===== config.mk =====
export PLATFORM = asap7
export DESIGN_NAME = prog_even_clk_div_flat
export DESIGN_NICKNAME = d
export VERILOG_FILES = /design/src/rtl/prog_div_pkg.sv /design/src/rtl/prog_even_clk_div_if.sv /design/src/rtl/prog_div_ch.sv /design/src/rtl/prog_even_clk_div.sv /design/src/flat_wrapper.sv
export SDC_FILE = /design/constraint.sdc
export NUM_CORES = 1
export LEC_CHECK = 0
export BUFFER_PORTS_ARGS = -buffer_cell BUFx2_ASAP7_75t_R
export CAP_MARGIN = 20
export CORE_MARGIN = 1
export CORE_UTILIZATION = 60
export CORNER = TC
export DETAILED_ROUTE_END_ITERATION = 8
export GPL_TIMING_DRIVEN = 0
export PLACE_DENSITY = 0.83
export RECOVER_POWER = 100
export SYNTH_ARGS = -nofsm -noshare
export SYNTH_HDL_FRONTEND = slang
export SYNTH_SLANG_ARGS = --single-unit

===== constraint.sdc =====
# times in ps, capacitances in fF
create_clock -name clk -period 790 [get_ports clk]
set_input_delay 197.5 -clock clk [delete_from_list [all_inputs] [get_ports clk]]
set_output_delay 197.5 -clock clk [all_outputs]
set_load 1 [all_outputs]

===== src/rtl/prog_div_pkg.sv =====
`default_nettype none
// ============================================================================
// Module      : prog_div_pkg
// Description : Shared constants, half-period type and channel FSM states for
//               the programmable even-ratio clock divider.
// Revision    : 1.0 - initial release
// ============================================================================
package prog_div_pkg;

    localparam int c_CNT_W    = 8;
    localparam int c_DEF_HALF = 1;

    typedef logic [c_CNT_W-1:0] half_t;

    // IDLE: channel disabled; RUN_HI / RUN_LO: divided clock high / low phase
    typedef enum logic [1:0] {
        IDLE   = 2'd0,
        RUN_HI = 2'd1,
        RUN_LO = 2'd2
    } ch_state_e;

endpackage
`default_nettype wire


===== src/rtl/prog_even_clk_div_if.sv =====
`default_nettype none
// ============================================================================
// Module      : prog_even_clk_div_if
// Description : Control/status bundle of the multi-channel divider. The
//               master drives enables, loads and error clear; the slave
//               (divider) drives divided clocks, errors and in-effect halves.
//               Optional macro DIV_TICK_EN adds the per-channel tick output.
// Revision    : 1.0 - initial release
// ============================================================================
interface prog_even_clk_div_if
    import prog_div_pkg::*;
#(
    parameter int NUM_CH = 3,
    parameter int CNT_W  = c_CNT_W
) ();

    logic [NUM_CH-1:0]       ch_en;
    logic [NUM_CH-1:0]       load;
    logic [NUM_CH*CNT_W-1:0] half_in;
    logic                    err_clr;
    logic [NUM_CH-1:0]       clk_div;
    logic [NUM_CH-1:0]       err;
    logic [NUM_CH*CNT_W-1:0] cur_half;
`ifdef DIV_TICK_EN
    logic [NUM_CH-1:0]       tick;

    modport master (
        output ch_en, load, half_in, err_clr,
        input  clk_div, err, cur_half, tick
    );

    modport slave (
        input  ch_en, load, half_in, err_clr,
        output clk_div, err, cur_half, tick
    );
`else
    modport master (
        output ch_en, load, half_in, err_clr,
        input  clk_div, err, cur_half
    );

    modport slave (
        input  ch_en, load, half_in, err_clr,
        output clk_div, err, cur_half
    );
`endif

endinterface
`default_nettype wire


===== src/rtl/prog_div_ch.sv =====
`default_nettype none
// ============================================================================
// Module      : prog_div_ch
// Description : One divider channel: half-period counter, pending-ratio
//               register, IDLE/RUN_HI/RUN_LO FSM and sticky illegal-load flag.
//               New ratios are adopted only at the high->low toggle so the
//               output never carries a runt pulse. Optional macro
//               DIV_TICK_EN adds o_tick, a pulse coincident with each rise.
// Revision    : 1.0 - initial release
// ============================================================================
module prog_div_ch
    import prog_div_pkg::*;
#(
    parameter int CNT_W    = c_CNT_W,
    parameter int DEF_HALF = c_DEF_HALF
) (
    input  wire logic             clk,
    input  wire logic             rst,
    input  wire logic             i_ch_en,
    input  wire logic             i_load,
    input  wire logic [CNT_W-1:0] i_half,
    input  wire logic             i_err_clr,
    output logic                  o_clk_div,
    output logic                  o_err,
`ifdef DIV_TICK_EN
    output logic                  o_tick,
`endif
    output logic [CNT_W-1:0]      o_cur_half
);

    ch_state_e        r_state,    w_state_nxt;
    logic [CNT_W-1:0] r_cnt,      w_cnt_nxt;
    logic [CNT_W-1:0] r_cur_half, w_cur_half_nxt;
    logic [CNT_W-1:0] r_pend,     w_pend_nxt;
    logic             r_pend_v,   w_pend_v_nxt;
    logic             r_clk_div,  w_clk_div_nxt;
    logic             r_err,      w_err_nxt;
    logic             r_tick,     w_tick_nxt;
    logic             w_load_ok;
    logic             w_load_bad;
    logic             w_toggle;

    // Next-state, counter, ratio bookkeeping and error flag for one channel
    always_comb begin
        w_state_nxt    = r_state;
        w_cnt_nxt      = r_cnt + 1'b1;
        w_cur_half_nxt = r_cur_half;
        w_pend_nxt     = r_pend;
        w_pend_v_nxt   = r_pend_v;
        w_clk_div_nxt  = r_clk_div;
        w_tick_nxt     = 1'b0;
        w_load_ok      = i_load && (i_half != '0);
        w_load_bad     = i_load && (i_half == '0);
        w_toggle       = (r_cnt == (r_cur_half - 1'b1));

        // An illegal load in the same cycle as a clear keeps the flag set
        w_err_nxt = r_err;
        if (w_load_bad) begin
            w_err_nxt = 1'b1;
        end else if (i_err_clr) begin
            w_err_nxt = 1'b0;
        end

        if (!i_ch_en) begin
            // Disabled: force low, and adopt any new or pending ratio now
            w_state_nxt   = IDLE;
            w_cnt_nxt     = '0;
            w_clk_div_nxt = 1'b0;
            w_pend_v_nxt  = 1'b0;
            if (w_load_ok) begin
                w_cur_half_nxt = i_half;
            end else if (r_pend_v) begin
                w_cur_half_nxt = r_pend;
            end
        end else begin
            case (r_state)
                IDLE, RUN_LO: begin
                    // IDLE always holds cnt=0, so start-up is a fresh low phase
                    if (w_toggle) begin
                        w_state_nxt   = RUN_HI;
                        w_cnt_nxt     = '0;
                        w_clk_div_nxt = 1'b1;
                        w_tick_nxt    = 1'b1;
                    end else begin
                        w_state_nxt   = RUN_LO;
                    end
                    if (w_load_ok) begin
                        w_pend_nxt   = i_half;
                        w_pend_v_nxt = 1'b1;
                    end
                end
                RUN_HI: begin
                    if (w_toggle) begin
                        // Period boundary: a same-cycle load beats the pending value
                        w_state_nxt   = RUN_LO;
                        w_cnt_nxt     = '0;
                        w_clk_div_nxt = 1'b0;
                        w_pend_v_nxt  = 1'b0;
                        if (w_load_ok) begin
                            w_cur_half_nxt = i_half;
                        end else if (r_pend_v) begin
                            w_cur_half_nxt = r_pend;
                        end
                    end else if (w_load_ok) begin
                        w_pend_nxt   = i_half;
                        w_pend_v_nxt = 1'b1;
                    end
                end
                default: begin
                    w_state_nxt   = IDLE;
                    w_cnt_nxt     = '0;
                    w_clk_div_nxt = 1'b0;
                end
            endcase
        end
    end

    // Channel state registers with synchronous reset
    always_ff @(posedge clk) begin
        if (rst) begin
            r_state    <= IDLE;
            r_cnt      <= '0;
            r_cur_half <= CNT_W'(DEF_HALF);
            r_pend     <= '0;
            r_pend_v   <= 1'b0;
            r_clk_div  <= 1'b0;
            r_err      <= 1'b0;
            r_tick     <= 1'b0;
        end else begin
            r_state    <= w_state_nxt;
            r_cnt      <= w_cnt_nxt;
            r_cur_half <= w_cur_half_nxt;
            r_pend     <= w_pend_nxt;
            r_pend_v   <= w_pend_v_nxt;
            r_clk_div  <= w_clk_div_nxt;
            r_err      <= w_err_nxt;
            r_tick     <= w_tick_nxt;
        end
    end

    assign o_clk_div  = r_clk_div;
    assign o_err      = r_err;
    assign o_cur_half = r_cur_half;
`ifdef DIV_TICK_EN
    assign o_tick     = r_tick;
`else
    logic w_unused;
    assign w_unused = r_tick;
`endif

endmodule
`default_nettype wire


===== src/rtl/prog_even_clk_div.sv =====
`default_nettype none
// ============================================================================
// Module      : prog_even_clk_div
// Description : Multi-channel programmable even-ratio (2*half) 50%-duty clock
//               divider. Replicates one prog_div_ch per channel and slices the
//               packed half-period buses. Optional macro DIV_TICK_EN adds a
//               per-channel rising-edge tick output.
// Revision    : 1.0 - initial release
// ============================================================================
module prog_even_clk_div
    import prog_div_pkg::*;
#(
    parameter int NUM_CH   = 3,
    parameter int CNT_W    = c_CNT_W,
    parameter int DEF_HALF = c_DEF_HALF
) (
    input  wire logic          clk,
    input  wire logic          rst,
    prog_even_clk_div_if.slave bus
);

    generate
        for (genvar i = 0; i < NUM_CH; i++) begin : g_ch
            prog_div_ch #(
                .CNT_W    (CNT_W),
                .DEF_HALF (DEF_HALF)
            ) u_ch (
                .clk        (clk),
                .rst        (rst),
                .i_ch_en    (bus.ch_en[i]),
                .i_load     (bus.load[i]),
                .i_half     (bus.half_in[i*CNT_W +: CNT_W]),
                .i_err_clr  (bus.err_clr),
                .o_clk_div  (bus.clk_div[i]),
                .o_err      (bus.err[i]),
`ifdef DIV_TICK_EN
                .o_tick     (bus.tick[i]),
`endif
                .o_cur_half (bus.cur_half[i*CNT_W +: CNT_W])
            );
        end
    endgenerate

endmodule
`default_nettype wire

===== src/flat_wrapper.sv =====
// flat-port wrapper written by rule: the top's interface ports become plain ports
module prog_even_clk_div_flat import prog_div_pkg::*;
#(
    parameter int NUM_CH   = 3,
    parameter int CNT_W    = c_CNT_W,
    parameter int DEF_HALF = c_DEF_HALF
)
  (clk, rst, bus_ch_en, bus_load, bus_half_in, bus_err_clr, bus_clk_div, bus_err, bus_cur_half);
  prog_even_clk_div_if #(.NUM_CH(NUM_CH), .CNT_W(CNT_W)) bus_i ();
  input  wire logic clk;
  input  wire logic rst;
  input wire logic [$bits(bus_i.ch_en)-1:0] bus_ch_en;
  input wire logic [$bits(bus_i.load)-1:0] bus_load;
  input wire logic [$bits(bus_i.half_in)-1:0] bus_half_in;
  input wire logic [$bits(bus_i.err_clr)-1:0] bus_err_clr;
  output wire logic [$bits(bus_i.clk_div)-1:0] bus_clk_div;
  output wire logic [$bits(bus_i.err)-1:0] bus_err;
  output wire logic [$bits(bus_i.cur_half)-1:0] bus_cur_half;
  assign bus_i.ch_en = bus_ch_en;
  assign bus_i.load = bus_load;
  assign bus_i.half_in = bus_half_in;
  assign bus_i.err_clr = bus_err_clr;
  assign bus_clk_div = bus_i.clk_div;
  assign bus_err = bus_i.err;
  assign bus_cur_half = bus_i.cur_half;
  prog_even_clk_div #(.NUM_CH(NUM_CH), .CNT_W(CNT_W), .DEF_HALF(DEF_HALF)) u_core (.clk(clk), .rst(rst), .bus(bus_i));
endmodule

=== Word level (Yosys, flattened, before mapping) ===
Cells that the tools add are included.

* $add $sub $neg: 6
* Multiply operators: 0
* Div/mod/pow operators: 0
* Order comparisons: 0
* Equality and inequality tests: 24
* Shift operators: 0
* Muxes and demuxes: 55
* Bitwise operators: 6
* Reductions and logical operators: 42

{| class="wikitable"
|+ Operators by type and width
! kind !! count
|-
| $mux W8 || 21
|-
| $pmux W8 S2 || 3
|-
| $add A8 B1 Y8 const B || 3
|-
| $eq A8 B8 Y1 || 3
|-
| $logic_not A8 Y1 || 3
|-
| $reduce_bool A8 Y1 || 3
|-
| $sub A8 B1 Y8 const B || 3
|-
| $ne A2 B2 Y1 const B || 9
|-
| $mux W1 || 16
|-
| $mux W2 || 6
|-
| $ne A2 B1 Y1 const B || 6
|-
| $pmux W1 S2 || 6
|-
| $pmux W2 S2 || 3
|-
| $reduce_and A2 Y1 || 6
|-
| $reduce_bool A2 Y1 || 6
|-
| $reduce_or A2 Y1 || 6
|-
| $reduce_or A4 Y1 || 3
|-
| $reduce_and A3 Y1 || 3
|-
| $reduce_or A3 Y1 || 3
|-
| $eq A2 B1 Y1 const B || 3
|-
| $eq A2 B2 Y1 const B || 3
|-
| $logic_and A1 B1 Y1 || 6
|-
| $logic_not A2 Y1 || 3
|-
| $not A1 Y1 || 6
|}

* Flip-flop bits (word level): 87
* Latch bits: 0
* RAM bits: 0
* Bits in read-only memories: 0
* Input port bits: 33
* Memories: 0

=== Longest topological paths before layout ===
Gate-level depths: netlist (run 1).

* Depth after elaboration: 6
* Mapped depth: 10

=== Cells and area by module ===
From an unflattened synthesis (run 1), not the netlist that was laid out.

* Cell total of the unflattened synthesis: 629
* Area, all modules: 80.657 sq um

{| class="wikitable"
|+ By module, submodules not included
! module !! instances !! cells an instance !! area each (sq um) !! sequential area each (sq um)
|-
| prog_div_ch at u_core.g_ch[1].u_ch || 1 || 218 || 27.979 || 8.456
|-
| prog_div_ch at u_core.g_ch[0].u_ch || 1 || 214 || 26.886 || 8.456
|-
| prog_div_ch at u_core.g_ch[2].u_ch || 1 || 197 || 25.792 || 8.456
|}

=== Worst setup path before layout (run 1) ===
No wires, ideal clock.

* Path kind: input-to-reg
* Start: in bus_half_in[12]
* End: reg u_core.g_ch[1].u_ch.r_pend[3]
* Arrival: 459.6 ps
* Path slack: 323.6 ps
* Cell stages on the path: 9
* Buffers on the path: 2
* Cell sequence: OR4x1 > OR5x2 > NAND2x2 > OR2x2 > AO21x1 > BUFx3 > BUFx4f > NAND2x1 > OA211x2

* Cells in the longest elaborated chain, start to end: 5

{| class="wikitable"
|+ Ends and longest elaborated chain
! what !! line !! text
|-
| start, declared || flat_wrapper.sv:14 || <nowiki>input wire logic [$bits(bus_i.half_in)-1:0] bus_half_in;</nowiki>
|-
| $reduce_bool A8 Y1 * || prog_div_ch.sv:52 || <nowiki>w_load_ok = i_load && (i_half != '0);</nowiki>
|-
| $logic_and A1 B1 Y1 * || prog_div_ch.sv:52 ||
|-
| $mux W8 * || n/a ||
|-
| $mux W8 || n/a ||
|-
| $pmux W8 S2 * || n/a ||
|-
| end signal, assigned || prog_div_ch.sv:133 || <nowiki>r_pend <= w_pend_nxt;</nowiki>
|-
| end, declared || prog_div_ch.sv:34 || <nowiki>logic [CNT_W-1:0] r_pend, w_pend_nxt;</nowiki>
|}

Every way passes the cells marked *; elsewhere a longest branch is shown, timed or not. The select of a mux whose other input is x is not followed.
A chain may end at the register's enable or synchronous reset.

=== Worst setup path after layout (run 1) ===
Same ends and word-level chain as after synthesis.

==> impl_results.html, run 1 <==
<table>
<tr><th>Metric</th><th>Value</th></tr>
<tr><th colspan="2">Status</th></tr>
<tr><td>Status</td><td>finished clean</td></tr>
<tr><th colspan="2">Place</th></tr>
<tr><td>Placed insts</td><td>679</td></tr>
<tr><td>HPWL after detailed placement</td><td>980 microns</td></tr>
<tr><td>Final weighted congestion of routability-driven global placement</td><td>0.545</td></tr>
<tr><td>Port Buf Inserts</td><td>62</td></tr>
<tr><th colspan="2">Timing</th></tr>
<tr><td>Worst-case clock skew</td><td>3.99 ps</td></tr>
<tr><td>Timing-limited maximum frequency</td><td>2100 MHz</td></tr>
<tr><td>Period utilization</td><td>60.2%</td></tr>
<tr><td>Setup total negative slack</td><td>0 ps</td></tr>
<tr><td>Final Hold Fails</td><td>0</td></tr>
<tr><td>Final-report max-slew violation count</td><td>0</td></tr>
<tr><td>Worst relative slew slack</td><td>71.6%</td></tr>
<tr><td>Unrepaired setup endpoints after global routing</td><td>false</td></tr>
<tr><td>Slew at the pin closest to its max-slew limit</td><td>91.0 ps</td></tr>
<tr><td>Minimum clock period</td><td>476 ps</td></tr>
<tr><td>Setup violators final</td><td>0</td></tr>
<tr><th colspan="2">Logic synthesis</th></tr>
<tr><td>Share of synthesized area occupied by flip-flops and latches</td><td>36.4%</td></tr>
<tr><td>Most frequent cells after synthesis</td><td>DFFHQNx1_ASAP7_75t_R, NAND2x1_ASAP7_75t_R, INVx1_ASAP7_75t_R</td></tr>
<tr><td>Syn. warnings</td><td>1</td></tr>
<tr><td>Post-synthesis cell type count</td><td>40</td></tr>
<tr><td>Synth area leaders</td><td>DFFHQNx1_ASAP7_75t_R, NAND2x1_ASAP7_75t_R, OA211x2_ASAP7_75t_R</td></tr>
<tr><td>Syn Nets</td><td>572</td></tr>
<tr><td>Synthesized cell area</td><td>69.7 sq um</td></tr>
<tr><td>Top FF cell, synth</td><td>DFFHQNx1_ASAP7_75t_R</td></tr>
<tr><td>Average footprint of a synthesized cell</td><td>0.129 sq um</td></tr>
<tr><td>Library cell with the highest instance count after synthesis</td><td>DFFHQNx1_ASAP7_75t_R</td></tr>
<tr><td>Area share of the largest cell type after synthesis</td><td>36.4%</td></tr>
<tr><td>Async SR Flop Fraction</td><td>0%</td></tr>
<tr><td>Cell taking the most area after synthesis</td><td>DFFHQNx1_ASAP7_75t_R</td></tr>
<tr><td>Synth Instances</td><td>539</td></tr>
<tr><td>Post-synthesis sequential element count</td><td>87</td></tr>
<tr><th colspan="2">Die</th></tr>
<tr><td>Die width</td><td>12.8 microns</td></tr>
<tr><td>Num rows</td><td>39</td></tr>
<tr><td>Die Outline Area</td><td>163 sq um</td></tr>
<tr><td>Core footprint</td><td>113 sq um</td></tr>
<tr><td>I/O Pins</td><td>63</td></tr>
<tr><td>Initial core utilization</td><td>61.6%</td></tr>
<tr><td>Die extent in y</td><td>12.8 microns</td></tr>
<tr><th colspan="2">Cells and area</th></tr>
<tr><td># fillers</td><td>603</td></tr>
<tr><td>Final Net Count</td><td>645</td></tr>
<tr><td>Signed area change from the synthesized netlist to the final layout</td><td>10.7%</td></tr>
<tr><td>Count of non-filler cells in the finished layout</td><td>692</td></tr>
<tr><td>Antenna cells</td><td>0</td></tr>
<tr><td>Footprint of the multi-input gates</td><td>38.7 sq um</td></tr>
<tr><td>Area taken by flip-flops and latches</td><td>25.4 sq um</td></tr>
<tr><td>Fraction of layout instances using a drive strength above 1</td><td>39.6%</td></tr>
<tr><th colspan="2">Clock tree</th></tr>
<tr><td>CTS tree</td><td>built</td></tr>
<tr><td>Worst skew pair latency</td><td>63 ps</td></tr>
<tr><td>Number of sinks on the clock net</td><td>87</td></tr>
<tr><td>CTS root buffer</td><td>BUFx4_ASAP7_75t_R</td></tr>
<tr><td>Resized cells post-CTS</td><td>0</td></tr>
<tr><td>Hold-fix buffer count after cts</td><td>0</td></tr>
<tr><td>Clock slew at the register clock pins of the worst setup and hold paths</td><td>24 ps</td></tr>
<tr><td>CTS H-tree lvls</td><td>3</td></tr>
<tr><td>Postcts setup bufs</td><td>0</td></tr>
<tr><td>Number of buffers added by the clock tree synthesis step</td><td>9</td></tr>
<tr><td>Maximum clock insertion buffer count</td><td>2</td></tr>
<tr><th colspan="2">Worst setup path</th></tr>
<tr><td>Arr. time, crit path</td><td>534 ps</td></tr>
<tr><td>Highest-delay cell along the critical path</td><td>OR5x2_ASAP7_75t_R</td></tr>
<tr><td>Critical path cell sequence</td><td>BUFx2, OR4x1, OR5x2, NAND2x1, OR2x2, AO21x1, BUFx2, BUFx2, NAND2x1, OA211x2</td></tr>
<tr><td>WP data required</td><td>848 ps</td></tr>
<tr><td>Cell occurring most often along the worst timing path</td><td>BUFx2_ASAP7_75t_R</td></tr>
<tr><td>Critical setup path kind</td><td>in2reg</td></tr>
<tr><td>Sort of element at the start of the critical path</td><td>input port</td></tr>
<tr><td>Maximum fanout along the worst path</td><td>10</td></tr>
<tr><td>Critical path endpoint category</td><td>flip-flop</td></tr>
<tr><td>Largest stage delay on the critical path</td><td>63 ps</td></tr>
<tr><th colspan="2">Drt</th></tr>
<tr><td>Detailed Route Iter0 Violations</td><td>72</td></tr>
<tr><td>Avg Vias per Cell</td><td>7.02</td></tr>
<tr><td>Wire length on M3</td><td>592 microns</td></tr>
<tr><td>Drt total wl</td><td>1250 microns</td></tr>
<tr><td>Routed Antenna Nets</td><td>0</td></tr>
<tr><td>Total vias in the final route</td><td>4860</td></tr>
<tr><td>Length of routed wiring on M2</td><td>488 microns</td></tr>
<tr><td>DRT Pass-1 Iters</td><td>4</td></tr>
<tr><td>M4 wire length</td><td>127 microns</td></tr>
<tr><td>Wire per inst</td><td>1.80 microns</td></tr>
<tr><td>Number of remaining DRC errors</td><td>0</td></tr>
<tr><th colspan="2">Power and ir drop</th></tr>
<tr><td>Highest ir drop seen on vdd</td><td>2.25 mV</td></tr>
<tr><td>Power Density</td><td>3680 nW/um^2</td></tr>
<tr><td>Leakage power summed over all cells</td><td>66.3 nW</td></tr>
<tr><th colspan="2">GRT</th></tr>
<tr><td>Total overflow reported by the global router</td><td>0</td></tr>
<tr><td>Global Route Usage Sum</td><td>9.62%</td></tr>
<tr><td>First-pass GRT wire length</td><td>2080 microns</td></tr>
<tr><td>Maximum number of pins on one net before global-route repair</td><td>13</td></tr>
<tr><td>Number of global-route vias before repair</td><td>4564</td></tr>
<tr><th colspan="2">Hold path</th></tr>
<tr><td>Worst Hold Class</td><td>reg2reg</td></tr>
<tr><th colspan="2">Run</th></tr>
<tr><td>Maxcap violations</td><td>0</td></tr>
</table>
==> metrics by stage <==
| step | utilization, % | area (sq um) | total power, W | hold WS [ps] | setup slack (ps) |
|---|---|---|---|---|---|
| finish | 68.2 | 77.2 | 0.000284 | 62.0 | 314 |
| detailed placement | 67.6 | 76.5 | 0.000222 | 60.9 | 287 |
| global route | 68.2 | 77.2 | 0.000293 | 62.1 | 309 |
| CTS | 68.8 | 77.9 | 0.000286 | 61.7 | 354 |
| global placement | 67.6 | 76.5 | 0.000220 | 61.1 | 287 |
| floorplan | - | 69.7 | 0.000208 | 58.2 | 324 |
==> critical path: cells and delay by family <==
family | cells | cell delay [ps]
compound gates | 2 | 51
simple gates | 5 | 193
buf+inv | 3 | 89
==> state kept, by name (all words and copies together), names as in the netlist <==
signal                       count
u_core.g_ch.u_ch.r_cnt          24
u_core.g_ch.u_ch.r_pend_v        3
u_core.g_ch.u_ch.o_err           3
u_core.g_ch.u_ch.r_pend         24
u_core.g_ch.u_ch.o_cur_half     24
u_core.g_ch.u_ch.r_state         6
u_core.g_ch.u_ch.o_clk_div       3
==> cell families (layout without fill, tap and decap cells) <==
group | after synthesis | in the layout | synth area share [%]
buffers and inverters | 92 | 167 | 7.59
AND/OR/NAND/NOR | 210 | 210 | 28.1
flip-flops | 87 | 87 | 36.4
AO/OA/AOI/OAI | 115 | 115 | 19.8
XOR/XNOR | 35 | 35 | 8.05
==> path summary, 6_finish.rpt <==
kind | startpoint | endpoint | slack [ps] | cells past startpoint
max | bus_half_in[12] | u_core.g_ch[1].u_ch.r_pend[3] | 314 | 10
min | u_core.g_ch[2].u_ch.r_pend[0] | u_core.g_ch[2].u_ch.r_pend[0] | 62 | 1
max reg2reg | u_core.g_ch[0].u_ch.o_cur_half[1] | u_core.g_ch[0].u_ch.r_pend[7] | 397 | 9
min reg2reg | u_core.g_ch[2].u_ch.r_pend[0] | u_core.g_ch[2].u_ch.r_pend[0] | 62 | 1
==> where the power goes <==
part | total (W) | internal [W] | switching [W]
Combinational | 0.0000677 | 0.0000355 | 0.0000321
Sequential | 0.000148 | 0.000140 | 0.00000799
Clock | 0.0000687 | 0.0000288 | 0.0000399
Total | 0.000284 | 0.000204 | 0.0000800
==> layout make-up <==
cell class | instances | share of cell area [%]
multi-input combinational | 360 | 50.1
inverter | 63 | 3.57
sequential | 87 | 32.9
buffer | 29 | 2.98
timing repair buffer | 62 | 5.85
clock inverter | 1 | 0.0944
clock buffer | 12 | 1.64
tap | 78 | 2.95
==> per-layer routing <==
| layer | share of wire [%] | global-route usage, % |
|---|---|---|
| M7 | 0 | 0 |
| M4 | 10 | 2.87 |
| M6 | 0 | 0 |
| M2 | 39 | 22.4 |
| M5 | 3.0 | 3.19 |
| M3 | 47 | 18.7 |
==> layout by cell type, fill, tap and decap left out, types with 2 or more instances in the layout <==
| cell | instances |
|---|---|
| AND2x2_ASAP7_75t_R | 23 |
| AND3x1_ASAP7_75t_R | 42 |
| AND4x1_ASAP7_75t_R | 9 |
| AND5x1_ASAP7_75t_R | 8 |
| AO21x1_ASAP7_75t_R | 23 |
| AO221x1_ASAP7_75t_R | 2 |
| AO32x1_ASAP7_75t_R | 2 |
| AOI211x1_ASAP7_75t_R | 2 |
| AOI21x1_ASAP7_75t_R | 2 |
| AOI221x1_ASAP7_75t_R | 8 |
| BUFx2_ASAP7_75t_R | 92 |
| BUFx4_ASAP7_75t_R | 9 |
| DFFHQNx1_ASAP7_75t_R | 87 |
| INVx1_ASAP7_75t_R | 63 |
| NAND2x1_ASAP7_75t_R | 68 |
| NOR2x1_ASAP7_75t_R | 22 |
| NOR3x1_ASAP7_75t_R | 2 |
| OA211x2_ASAP7_75t_R | 49 |
| OA21x2_ASAP7_75t_R | 15 |
| OAI21x1_ASAP7_75t_R | 5 |
| OAI22x1_ASAP7_75t_R | 3 |
| OR2x2_ASAP7_75t_R | 10 |
| OR3x1_ASAP7_75t_R | 15 |
| OR4x1_ASAP7_75t_R | 6 |
| XNOR2x2_ASAP7_75t_R | 16 |
| XOR2x2_ASAP7_75t_R | 19 |
No activity file was read; power rests on OpenSTA's default activity.
==> inputs of run 2 (changes only) <==
--- a/config.mk
+++ b/config.mk
@@ -5,6 +5,7 @@
 export SDC_FILE = /design/constraint.sdc
 export NUM_CORES = 1
 export LEC_CHECK = 0
+export ABC_AREA = 1
 export BUFFER_PORTS_ARGS = -buffer_cell BUFx2_ASAP7_75t_R
 export CAP_MARGIN = 20
 export CORE_MARGIN = 1
==> constraint.sdc (replaced) <==
# times in ps, capacitances in fF
create_clock -name clk -period 445 [get_ports clk]
set_input_delay 111.25 -clock clk [delete_from_list [all_inputs] [get_ports clk]]
set_output_delay 111.25 -clock clk [all_outputs]
set_load 1 [all_outputs]
==> impl_results.html, run 2 <==
<table>
<tr><th>Metric</th><th>Value</th></tr>
<tr><th colspan="2">Cells and area</th></tr>
<tr><td># fillers</td><td>723</td></tr>
<tr><td>Fraction of layout instances using a drive strength above 1</td><td>29.4%</td></tr>
<tr><td>Signed area change from the synthesized netlist to the final layout</td><td>10.5%</td></tr>
<tr><td>Post-route core utilization</td><td>67.6%</td></tr>
<tr><td>Most common library cell in the layout ignoring fill and taps</td><td>INVx1_ASAP7_75t_R</td></tr>
<tr><td>Antenna cells</td><td>0</td></tr>
<tr><td>Count of non-filler cells in the finished layout</td><td>838</td></tr>
<tr><td>Most frequent cells in the layout</td><td>INVx1_ASAP7_75t_R, NOR2x1_ASAP7_75t_R, DFFHQNx1_ASAP7_75t_R</td></tr>
<tr><td>Final Net Count</td><td>782</td></tr>
<tr><th colspan="2">Place</th></tr>
<tr><td>Final weighted congestion of routability-driven global placement</td><td>0.524</td></tr>
<tr><td>Port Buf Inserts</td><td>61</td></tr>
<tr><td>HPWL after detailed placement</td><td>1050 microns</td></tr>
<tr><td>Placed insts</td><td>822</td></tr>
<tr><th colspan="2">Die</th></tr>
<tr><td>Die Outline Area</td><td>182 sq um</td></tr>
<tr><td>Core footprint</td><td>130 sq um</td></tr>
<tr><td>Die extent in y</td><td>13.5 microns</td></tr>
<tr><td>I/O Pins</td><td>63</td></tr>
<tr><td>Die width</td><td>13.5 microns</td></tr>
<tr><td>Num rows</td><td>42</td></tr>
<tr><td>Initial core utilization</td><td>61.1%</td></tr>
<tr><th colspan="2">Drt</th></tr>
<tr><td>Total vias in the final route</td><td>5112</td></tr>
<tr><td>Avg Vias per Cell</td><td>6.10</td></tr>
<tr><td>Wire per inst</td><td>1.52 microns</td></tr>
<tr><td>Number of remaining DRC errors</td><td>0</td></tr>
<tr><td>Routed Antenna Nets</td><td>0</td></tr>
<tr><td>Drt total wl</td><td>1280 microns</td></tr>
<tr><td>Detailed Route Iter0 Violations</td><td>49</td></tr>
<tr><td>DRT Pass-1 Iters</td><td>2</td></tr>
<tr><th colspan="2">Run</th></tr>
<tr><td>Maxcap violations</td><td>0</td></tr>
<tr><th colspan="2">Power and ir drop</th></tr>
<tr><td>Logic gate share of total power</td><td>33.1%</td></tr>
<tr><td>Switching power</td><td>0.000218 W</td></tr>
<tr><td>Power Density</td><td>7390 nW/um^2</td></tr>
<tr><td>Cell Int Power</td><td>0.000430 W</td></tr>
<tr><td>Part of the power in the clock network</td><td>24.6%</td></tr>
<tr><td>Switching portion of total power</td><td>33.6%</td></tr>
<tr><td>Total power of the final layout</td><td>0.000648 W</td></tr>
<tr><td>Reg power frac</td><td>42.3%</td></tr>
<tr><td>Highest ir drop seen on vdd</td><td>3.67 mV</td></tr>
<tr><td>Leakage power summed over all cells</td><td>75.7 nW</td></tr>
<tr><th colspan="2">Clock tree</th></tr>
<tr><td>Worst skew pair latency</td><td>66 ps</td></tr>
<tr><td>CTS root buffer</td><td>BUFx4_ASAP7_75t_R</td></tr>
<tr><td>Postcts setup bufs</td><td>0</td></tr>
<tr><td>Number of buffers added by the clock tree synthesis step</td><td>9</td></tr>
<tr><td>Resized cells post-CTS</td><td>0</td></tr>
<tr><td>Hold-fix buffer count after cts</td><td>0</td></tr>
<tr><td>Number of sinks on the clock net</td><td>87</td></tr>
<tr><td>CTS tree</td><td>built</td></tr>
<tr><td>Maximum clock insertion buffer count</td><td>2</td></tr>
<tr><td>Clock slew at the register clock pins of the worst setup and hold paths</td><td>26 ps</td></tr>
<tr><td>CTS H-tree lvls</td><td>3</td></tr>
<tr><th colspan="2">Timing</th></tr>
<tr><td>Timing-limited maximum frequency</td><td>2530 MHz</td></tr>
<tr><td>Period utilization</td><td>88.8%</td></tr>
<tr><td>Final Hold Fails</td><td>0</td></tr>
<tr><td>Setup total negative slack</td><td>0 ps</td></tr>
<tr><td>Final-report max-slew violation count</td><td>0</td></tr>
<tr><td>Min Hold Slack</td><td>65.4 ps</td></tr>
<tr><td>Minimum clock period</td><td>395 ps</td></tr>
<tr><td>Worst relative slew slack</td><td>61.4%</td></tr>
<tr><td>Slew at the pin closest to its max-slew limit</td><td>123 ps</td></tr>
<tr><td>Setup violators final</td><td>0</td></tr>
<tr><td>Unrepaired setup endpoints after global routing</td><td>false</td></tr>
<tr><td>Worst-case clock skew</td><td>4.44 ps</td></tr>
<tr><th colspan="2">Worst setup path</th></tr>
<tr><td>Startpoint of the lowest-slack register-to-register path</td><td>u_core.g_ch[0].u_ch.o_cur_half[1]</td></tr>
<tr><td>Largest stage delay on the critical path</td><td>73 ps</td></tr>
<tr><td>Start point of the critical path</td><td>u_core.g_ch[0].u_ch.o_cur_half[1]</td></tr>
<tr><td>Critical path cell sequence</td><td>NAND2x1, NOR2x1, NAND2x1, XOR2x2, XOR2x1, NAND2x1, OAI21x1, AOI21x1, BUFx3, AND2x2, NOR2x2</td></tr>
<tr><td>WP data required</td><td>506 ps</td></tr>
<tr><td>Maximum fanout along the worst path</td><td>10</td></tr>
<tr><td>Arr. time, crit path</td><td>456 ps</td></tr>
<tr><td>Sort of element at the start of the critical path</td><td>flip-flop</td></tr>
<tr><td>Critical setup path kind</td><td>reg2reg</td></tr>
<tr><td>CP bufs+invs</td><td>1</td></tr>
<tr><td>Internal reg-to-reg setup slack</td><td>50 ps</td></tr>
<tr><td>Highest-delay cell along the critical path</td><td>DFFHQNx1_ASAP7_75t_R</td></tr>
<tr><td>Cell occurring most often along the worst timing path</td><td>NAND2x1_ASAP7_75t_R</td></tr>
<tr><td>Critical path endpoint category</td><td>flip-flop</td></tr>
<tr><td>Worst path top cell family by delay</td><td>simple AND/OR/NAND/NOR gates</td></tr>
<tr><th colspan="2">Logic synthesis</th></tr>
<tr><td>Synth Instances</td><td>677</td></tr>
<tr><td>Average footprint of a synthesized cell</td><td>0.117 sq um</td></tr>
<tr><td>Top FF cell, synth</td><td>DFFHQNx1_ASAP7_75t_R</td></tr>
<tr><td>Post-synthesis cell type count</td><td>33</td></tr>
<tr><td>Cell taking the most area after synthesis</td><td>DFFHQNx1_ASAP7_75t_R</td></tr>
<tr><td>Async SR Flop Fraction</td><td>0%</td></tr>
<tr><td>Area share of the largest cell type after synthesis</td><td>32.0%</td></tr>
<tr><td>Most frequent cells after synthesis</td><td>INVx1_ASAP7_75t_R, DFFHQNx1_ASAP7_75t_R, NOR2x1_ASAP7_75t_R</td></tr>
<tr><td>Synthesized cell area</td><td>79.3 sq um</td></tr>
<tr><td>Library cell with the highest instance count after synthesis</td><td>INVx1_ASAP7_75t_R</td></tr>
<tr><td>Share of synthesized area occupied by flip-flops and latches</td><td>32.0%</td></tr>
<tr><td>Syn. warnings</td><td>1</td></tr>
<tr><td>Post-synthesis sequential element count</td><td>87</td></tr>
<tr><td>Synth area leaders</td><td>DFFHQNx1_ASAP7_75t_R, NOR2x1_ASAP7_75t_R, OAI21x1_ASAP7_75t_R</td></tr>
<tr><td>Syn Nets</td><td>710</td></tr>
<tr><th colspan="2">GRT</th></tr>
<tr><td>Global Route Usage Sum</td><td>9.25%</td></tr>
<tr><td>Maximum number of pins on one net before global-route repair</td><td>15</td></tr>
<tr><td>First-pass GRT wire length</td><td>2230 microns</td></tr>
<tr><td>Number of global-route vias before repair</td><td>5215</td></tr>
<tr><td>Total overflow reported by the global router</td><td>0</td></tr>
<tr><th colspan="2">Hold path</th></tr>
<tr><td>Worst Hold Class</td><td>reg2reg</td></tr>
<tr><td>Launch instance of the worst min-delay path</td><td>u_core.g_ch[0].u_ch.r_pend_v</td></tr>
<tr><th colspan="2">Status</th></tr>
<tr><td>Status</td><td>finished clean</td></tr>
</table>
[run 2: cell types whose count changed after synthesis, moves of 35 or more]
cell                 previous run  this run
AOI21x1_ASAP7_75t_R             2        37
NOR2x1_ASAP7_75t_R             22        86
OA211x2_ASAP7_75t_R            49         1
INVx1_ASAP7_75t_R              63       124
OAI21x1_ASAP7_75t_R             5        47
AND2x2_ASAP7_75t_R             23        59
[run 2: kinds of logic after synthesis]
| logic type | after synthesis | share of synthesized area, % |
|---|---|---|
| simple gates | 271 | 32.9 |
| buf+inv | 156 | 10.1 |
| xor+xnor | 35 | 7.11 |
| flops | 87 | 32.0 |
| compound gates | 128 | 17.9 |
[run 2: path summary, 6_finish.rpt]
check / cells after the start / end
min: 1 / u_core.g_ch[0].u_ch.r_pend_v
max: 11 / u_core.g_ch[0].u_ch.r_pend[7]
max reg2reg: 11 / u_core.g_ch[0].u_ch.r_pend[7]
min reg2reg: 1 / u_core.g_ch[0].u_ch.r_pend_v
[run 2: cell type report]
type	count	area [sq um]	area share [%]
multi-input combinational	434	45.6	52.0
sequential	87	25.4	28.9
inverter	130	5.76	6.57
timing repair buffer	61	4.45	5.07
tap	84	2.45	2.79
buffer	26	2.06	2.34
clock buffer	13	1.75	2.00
clock inverter	3	0.248	0.283
[run 2: metal layers]
layer | GRT usage [%] | wire, microns
M2 | 19.7 | 504
M3 | 19.3 | 641
M4 | 2.34 | 69
M5 | 3.60 | 61
M6 | 0 | 0
M7 | 0 | 0
[run 2: power by group through the flow]
stage,logic (W),clock network [W],registers [W]
final,0.000215,0.000159,0.000274
after global routing,0.000226,0.000168,0.000275
after CTS,0.000219,0.000161,0.000275
after detailed placement,0.000218,0,0.000285
after global placement,0.000215,0,0.000284
after floorplan,0.000187,0,0.000283
[run 2: through the flow]
stage | instance area (sq um) | worst slack [ps]
global placement | 86.2 | 29.2
global route | 87.7 | 33.1
CTS | 88.2 | 66.1
floorplan | 79.3 | 81.2
detailed placement | 86.2 | 27.5
finish | 87.7 | 50.0
==> inputs of run 3 (changes only) <==
--- a/config.mk
+++ b/config.mk
@@ -12,7 +12,7 @@
 export CORE_UTILIZATION = 60
 export CORNER = TC
 export DETAILED_ROUTE_END_ITERATION = 8
-export GPL_TIMING_DRIVEN = 0
+export GPL_TIMING_DRIVEN = 1
 export PLACE_DENSITY = 0.83
 export RECOVER_POWER = 100
 export SYNTH_ARGS = -nofsm -noshare
==> impl_results.html, run 3 (synthesized netlist as in run 2, its figures left out) <==
<table>
<tr><th>Metric</th><th>Value</th></tr>
<tr><th colspan="2">Die</th></tr>
<tr><td>I/O Pins</td><td>63</td></tr>
<tr><td>Initial core utilization</td><td>61.1%</td></tr>
<tr><td>Die Outline Area</td><td>182 sq um</td></tr>
<tr><td>Core footprint</td><td>130 sq um</td></tr>
<tr><td>Die width</td><td>13.5 microns</td></tr>
<tr><td>Die extent in y</td><td>13.5 microns</td></tr>
<tr><td>Num rows</td><td>42</td></tr>
<tr><th colspan="2">Cells and area</th></tr>
<tr><td>Final Net Count</td><td>763</td></tr>
<tr><td>Signed area change from the synthesized netlist to the final layout</td><td>7.94%</td></tr>
<tr><td>Most frequent cells in the layout</td><td>INVx1_ASAP7_75t_R, NOR2x1_ASAP7_75t_R, DFFHQNx1_ASAP7_75t_R</td></tr>
<tr><td>Count of non-filler cells in the finished layout</td><td>818</td></tr>
<tr><td>Fraction of layout instances using a drive strength above 1</td><td>27.5%</td></tr>
<tr><td>Antenna cells</td><td>0</td></tr>
<tr><td>Finished layout cell area</td><td>85.6 sq um</td></tr>
<tr><td>Most common library cell in the layout ignoring fill and taps</td><td>INVx1_ASAP7_75t_R</td></tr>
<tr><th colspan="2">Timing</th></tr>
<tr><td>Unrepaired setup endpoints after global routing</td><td>false</td></tr>
<tr><td>Final-report max-slew violation count</td><td>0</td></tr>
<tr><td>Worst relative slew slack</td><td>58.6%</td></tr>
<tr><td>Slew at the pin closest to its max-slew limit</td><td>132 ps</td></tr>
<tr><td>Final Hold Fails</td><td>0</td></tr>
<tr><td>Worst-case clock skew</td><td>3.88 ps</td></tr>
<tr><td>Period utilization</td><td>92.0%</td></tr>
<tr><td>Setup total negative slack</td><td>0 ps</td></tr>
<tr><td>Minimum clock period</td><td>410 ps</td></tr>
<tr><td>Timing-limited maximum frequency</td><td>2440 MHz</td></tr>
<tr><td>Min Hold Slack</td><td>64.7 ps</td></tr>
<tr><td>Setup violators final</td><td>0</td></tr>
<tr><th colspan="2">Clock tree</th></tr>
<tr><td>CTS tree</td><td>built</td></tr>
<tr><td>CTS H-tree lvls</td><td>3</td></tr>
<tr><td>Hold-fix buffer count after cts</td><td>0</td></tr>
<tr><td>Resized cells post-CTS</td><td>0</td></tr>
<tr><td>Number of buffers added by the clock tree synthesis step</td><td>9</td></tr>
<tr><td>CTS root buffer</td><td>BUFx4_ASAP7_75t_R</td></tr>
<tr><td>Maximum clock insertion buffer count</td><td>2</td></tr>
<tr><td>Postcts setup bufs</td><td>0</td></tr>
<tr><td>Number of sinks on the clock net</td><td>87</td></tr>
<tr><td>Clock slew at the register clock pins of the worst setup and hold paths</td><td>25 ps</td></tr>
<tr><td>Worst skew pair latency</td><td>64 ps</td></tr>
<tr><th colspan="2">Power and ir drop</th></tr>
<tr><td>Reg power frac</td><td>45.2%</td></tr>
<tr><td>Part of the power in the clock network</td><td>21.5%</td></tr>
<tr><td>Switching portion of total power</td><td>33.7%</td></tr>
<tr><td>Logic gate share of total power</td><td>33.4%</td></tr>
<tr><td>Power Density</td><td>7170 nW/um^2</td></tr>
<tr><td>Total power of the final layout</td><td>0.000614 W</td></tr>
<tr><td>Switching power</td><td>0.000207 W</td></tr>
<tr><td>Leakage power summed over all cells</td><td>72.6 nW</td></tr>
<tr><td>Cell Int Power</td><td>0.000407 W</td></tr>
<tr><td>Highest ir drop seen on vdd</td><td>2.20 mV</td></tr>
<tr><th colspan="2">GRT</th></tr>
<tr><td>Number of global-route vias before repair</td><td>5048</td></tr>
<tr><td>First-pass GRT wire length</td><td>2130 microns</td></tr>
<tr><td>Maximum number of pins on one net before global-route repair</td><td>27</td></tr>
<tr><td>Global Route Usage Sum</td><td>8.96%</td></tr>
<tr><td>Total overflow reported by the global router</td><td>0</td></tr>
<tr><th colspan="2">Place</th></tr>
<tr><td>Placed cell area</td><td>84.6 sq um</td></tr>
<tr><td>Port Buf Inserts</td><td>62</td></tr>
<tr><td>HPWL after detailed placement</td><td>1010 microns</td></tr>
<tr><td>Final weighted congestion of routability-driven global placement</td><td>0.539</td></tr>
<tr><td>Placed insts</td><td>803</td></tr>
<tr><th colspan="2">Worst setup path</th></tr>
<tr><td>Critical path endpoint category</td><td>flip-flop</td></tr>
<tr><td>Largest stage delay on the critical path</td><td>71 ps</td></tr>
<tr><td>Critical path cell sequence</td><td>NAND2x1, NOR2x2, NAND2x1, XOR2x2, XOR2x1, NAND2x1, NOR2x1, OAI21x1, OR2x2, AND2x2</td></tr>
<tr><td>Arr. time, crit path</td><td>462 ps</td></tr>
<tr><td>Critical setup path kind</td><td>reg2reg</td></tr>
<tr><td>Sort of element at the start of the critical path</td><td>flip-flop</td></tr>
<tr><td>WP data required</td><td>498 ps</td></tr>
<tr><td>Highest-delay cell along the critical path</td><td>DFFHQNx1_ASAP7_75t_R</td></tr>
<tr><td>Maximum fanout along the worst path</td><td>16</td></tr>
<tr><td>Cell occurring most often along the worst timing path</td><td>NAND2x1_ASAP7_75t_R</td></tr>
<tr><th colspan="2">Drt</th></tr>
<tr><td>Detailed Route Iter0 Violations</td><td>92</td></tr>
<tr><td>Avg Vias per Cell</td><td>6.18</td></tr>
<tr><td>Wire length on M3</td><td>618 microns</td></tr>
<tr><td>M4 wire length</td><td>75 microns</td></tr>
<tr><td>Drt total wl</td><td>1240 microns</td></tr>
<tr><td>Length of routed wiring on M2</td><td>474 microns</td></tr>
<tr><td>Wire per inst</td><td>1.51 microns</td></tr>
<tr><td>Total vias in the final route</td><td>5052</td></tr>
<tr><td>Number of remaining DRC errors</td><td>0</td></tr>
<tr><td>Routed Antenna Nets</td><td>0</td></tr>
<tr><td>DRT Pass-1 Iters</td><td>3</td></tr>
<tr><th colspan="2">Run</th></tr>
<tr><td>Maxcap violations</td><td>0</td></tr>
<tr><th colspan="2">Status</th></tr>
<tr><td>Status</td><td>finished clean</td></tr>
<tr><th colspan="2">Hold path</th></tr>
<tr><td>Worst Hold Class</td><td>reg2reg</td></tr>
</table>
[run 3: cell types whose count changed in the layout (fill, tap and decap cells not counted), sizes merged]
cell and change:
BUF -17, INV -3
[run 3: layout make-up]
type	instances	area, sq um
Timing Repair Buffer	68	5.02
Tap cell	84	2.45
Inverter	130	5.77
Sequential cell	87	25.4
Clock buffer	15	1.53
Fill cell	734	44.2
Multi-Input combinational cell	434	45.5
[run 3: metal layers]
layer | vias up | part of all wire, % | GRT usage [%]
M1 | 2173 | - | -
M2 | 2657 | 38 | 18.7
M3 | 165 | 50 | 18.4
M4 | 57 | 6.1 | 2.38
M5 | 0 | 5.7 | 4.39
M6 | 0 | 0 | 0
M7 | - | 0 | 0
[run 3: through the flow]
| step | util (%) | setup WS (ps) |
|---|---|---|
| after CTS | 66.4 | 45.9 |
| after global routing | 66.0 | 17.9 |
| after floorplan | - | 81.2 |
| after global placement | 65.2 | 55.3 |
| final | 66.0 | 35.4 |
| after detailed placement | 65.2 | 46.7 |
[run 3: power groups by stage]
stage	sequential [W]	clock [W]	combinational, W
global route	0.000279	0.000142	0.000216
CTS	0.000279	0.000134	0.000209
floorplan	0.000283	0	0.000187
detailed placement	0.000289	0	0.000209
finish	0.000277	0.000132	0.000205
global placement	0.000288	0	0.000205
[run 3: final timing paths]
path	start	to	slack, ps	cells after the start
setup / recovery	u_core.g_ch[0].u_ch.o_cur_half[1]	u_core.g_ch[0].u_ch.o_cur_half[5]	35	10
hold / removal	u_core.g_ch[0].u_ch.r_pend_v	u_core.g_ch[0].u_ch.r_pend_v	65	1
setup reg to reg	u_core.g_ch[0].u_ch.o_cur_half[1]	u_core.g_ch[0].u_ch.o_cur_half[5]	35	10
hold reg to reg	u_core.g_ch[0].u_ch.r_pend_v	u_core.g_ch[0].u_ch.r_pend_v	65	1
[run 3: critical path: cells and delay by family, from the launching register on]
kind	cells	cell delay (ps)
xor gates and xnor gates	2	58
AOI/OAI and AO/OA	1	67
and+or+nand+nor	7	198
DFF	1	71
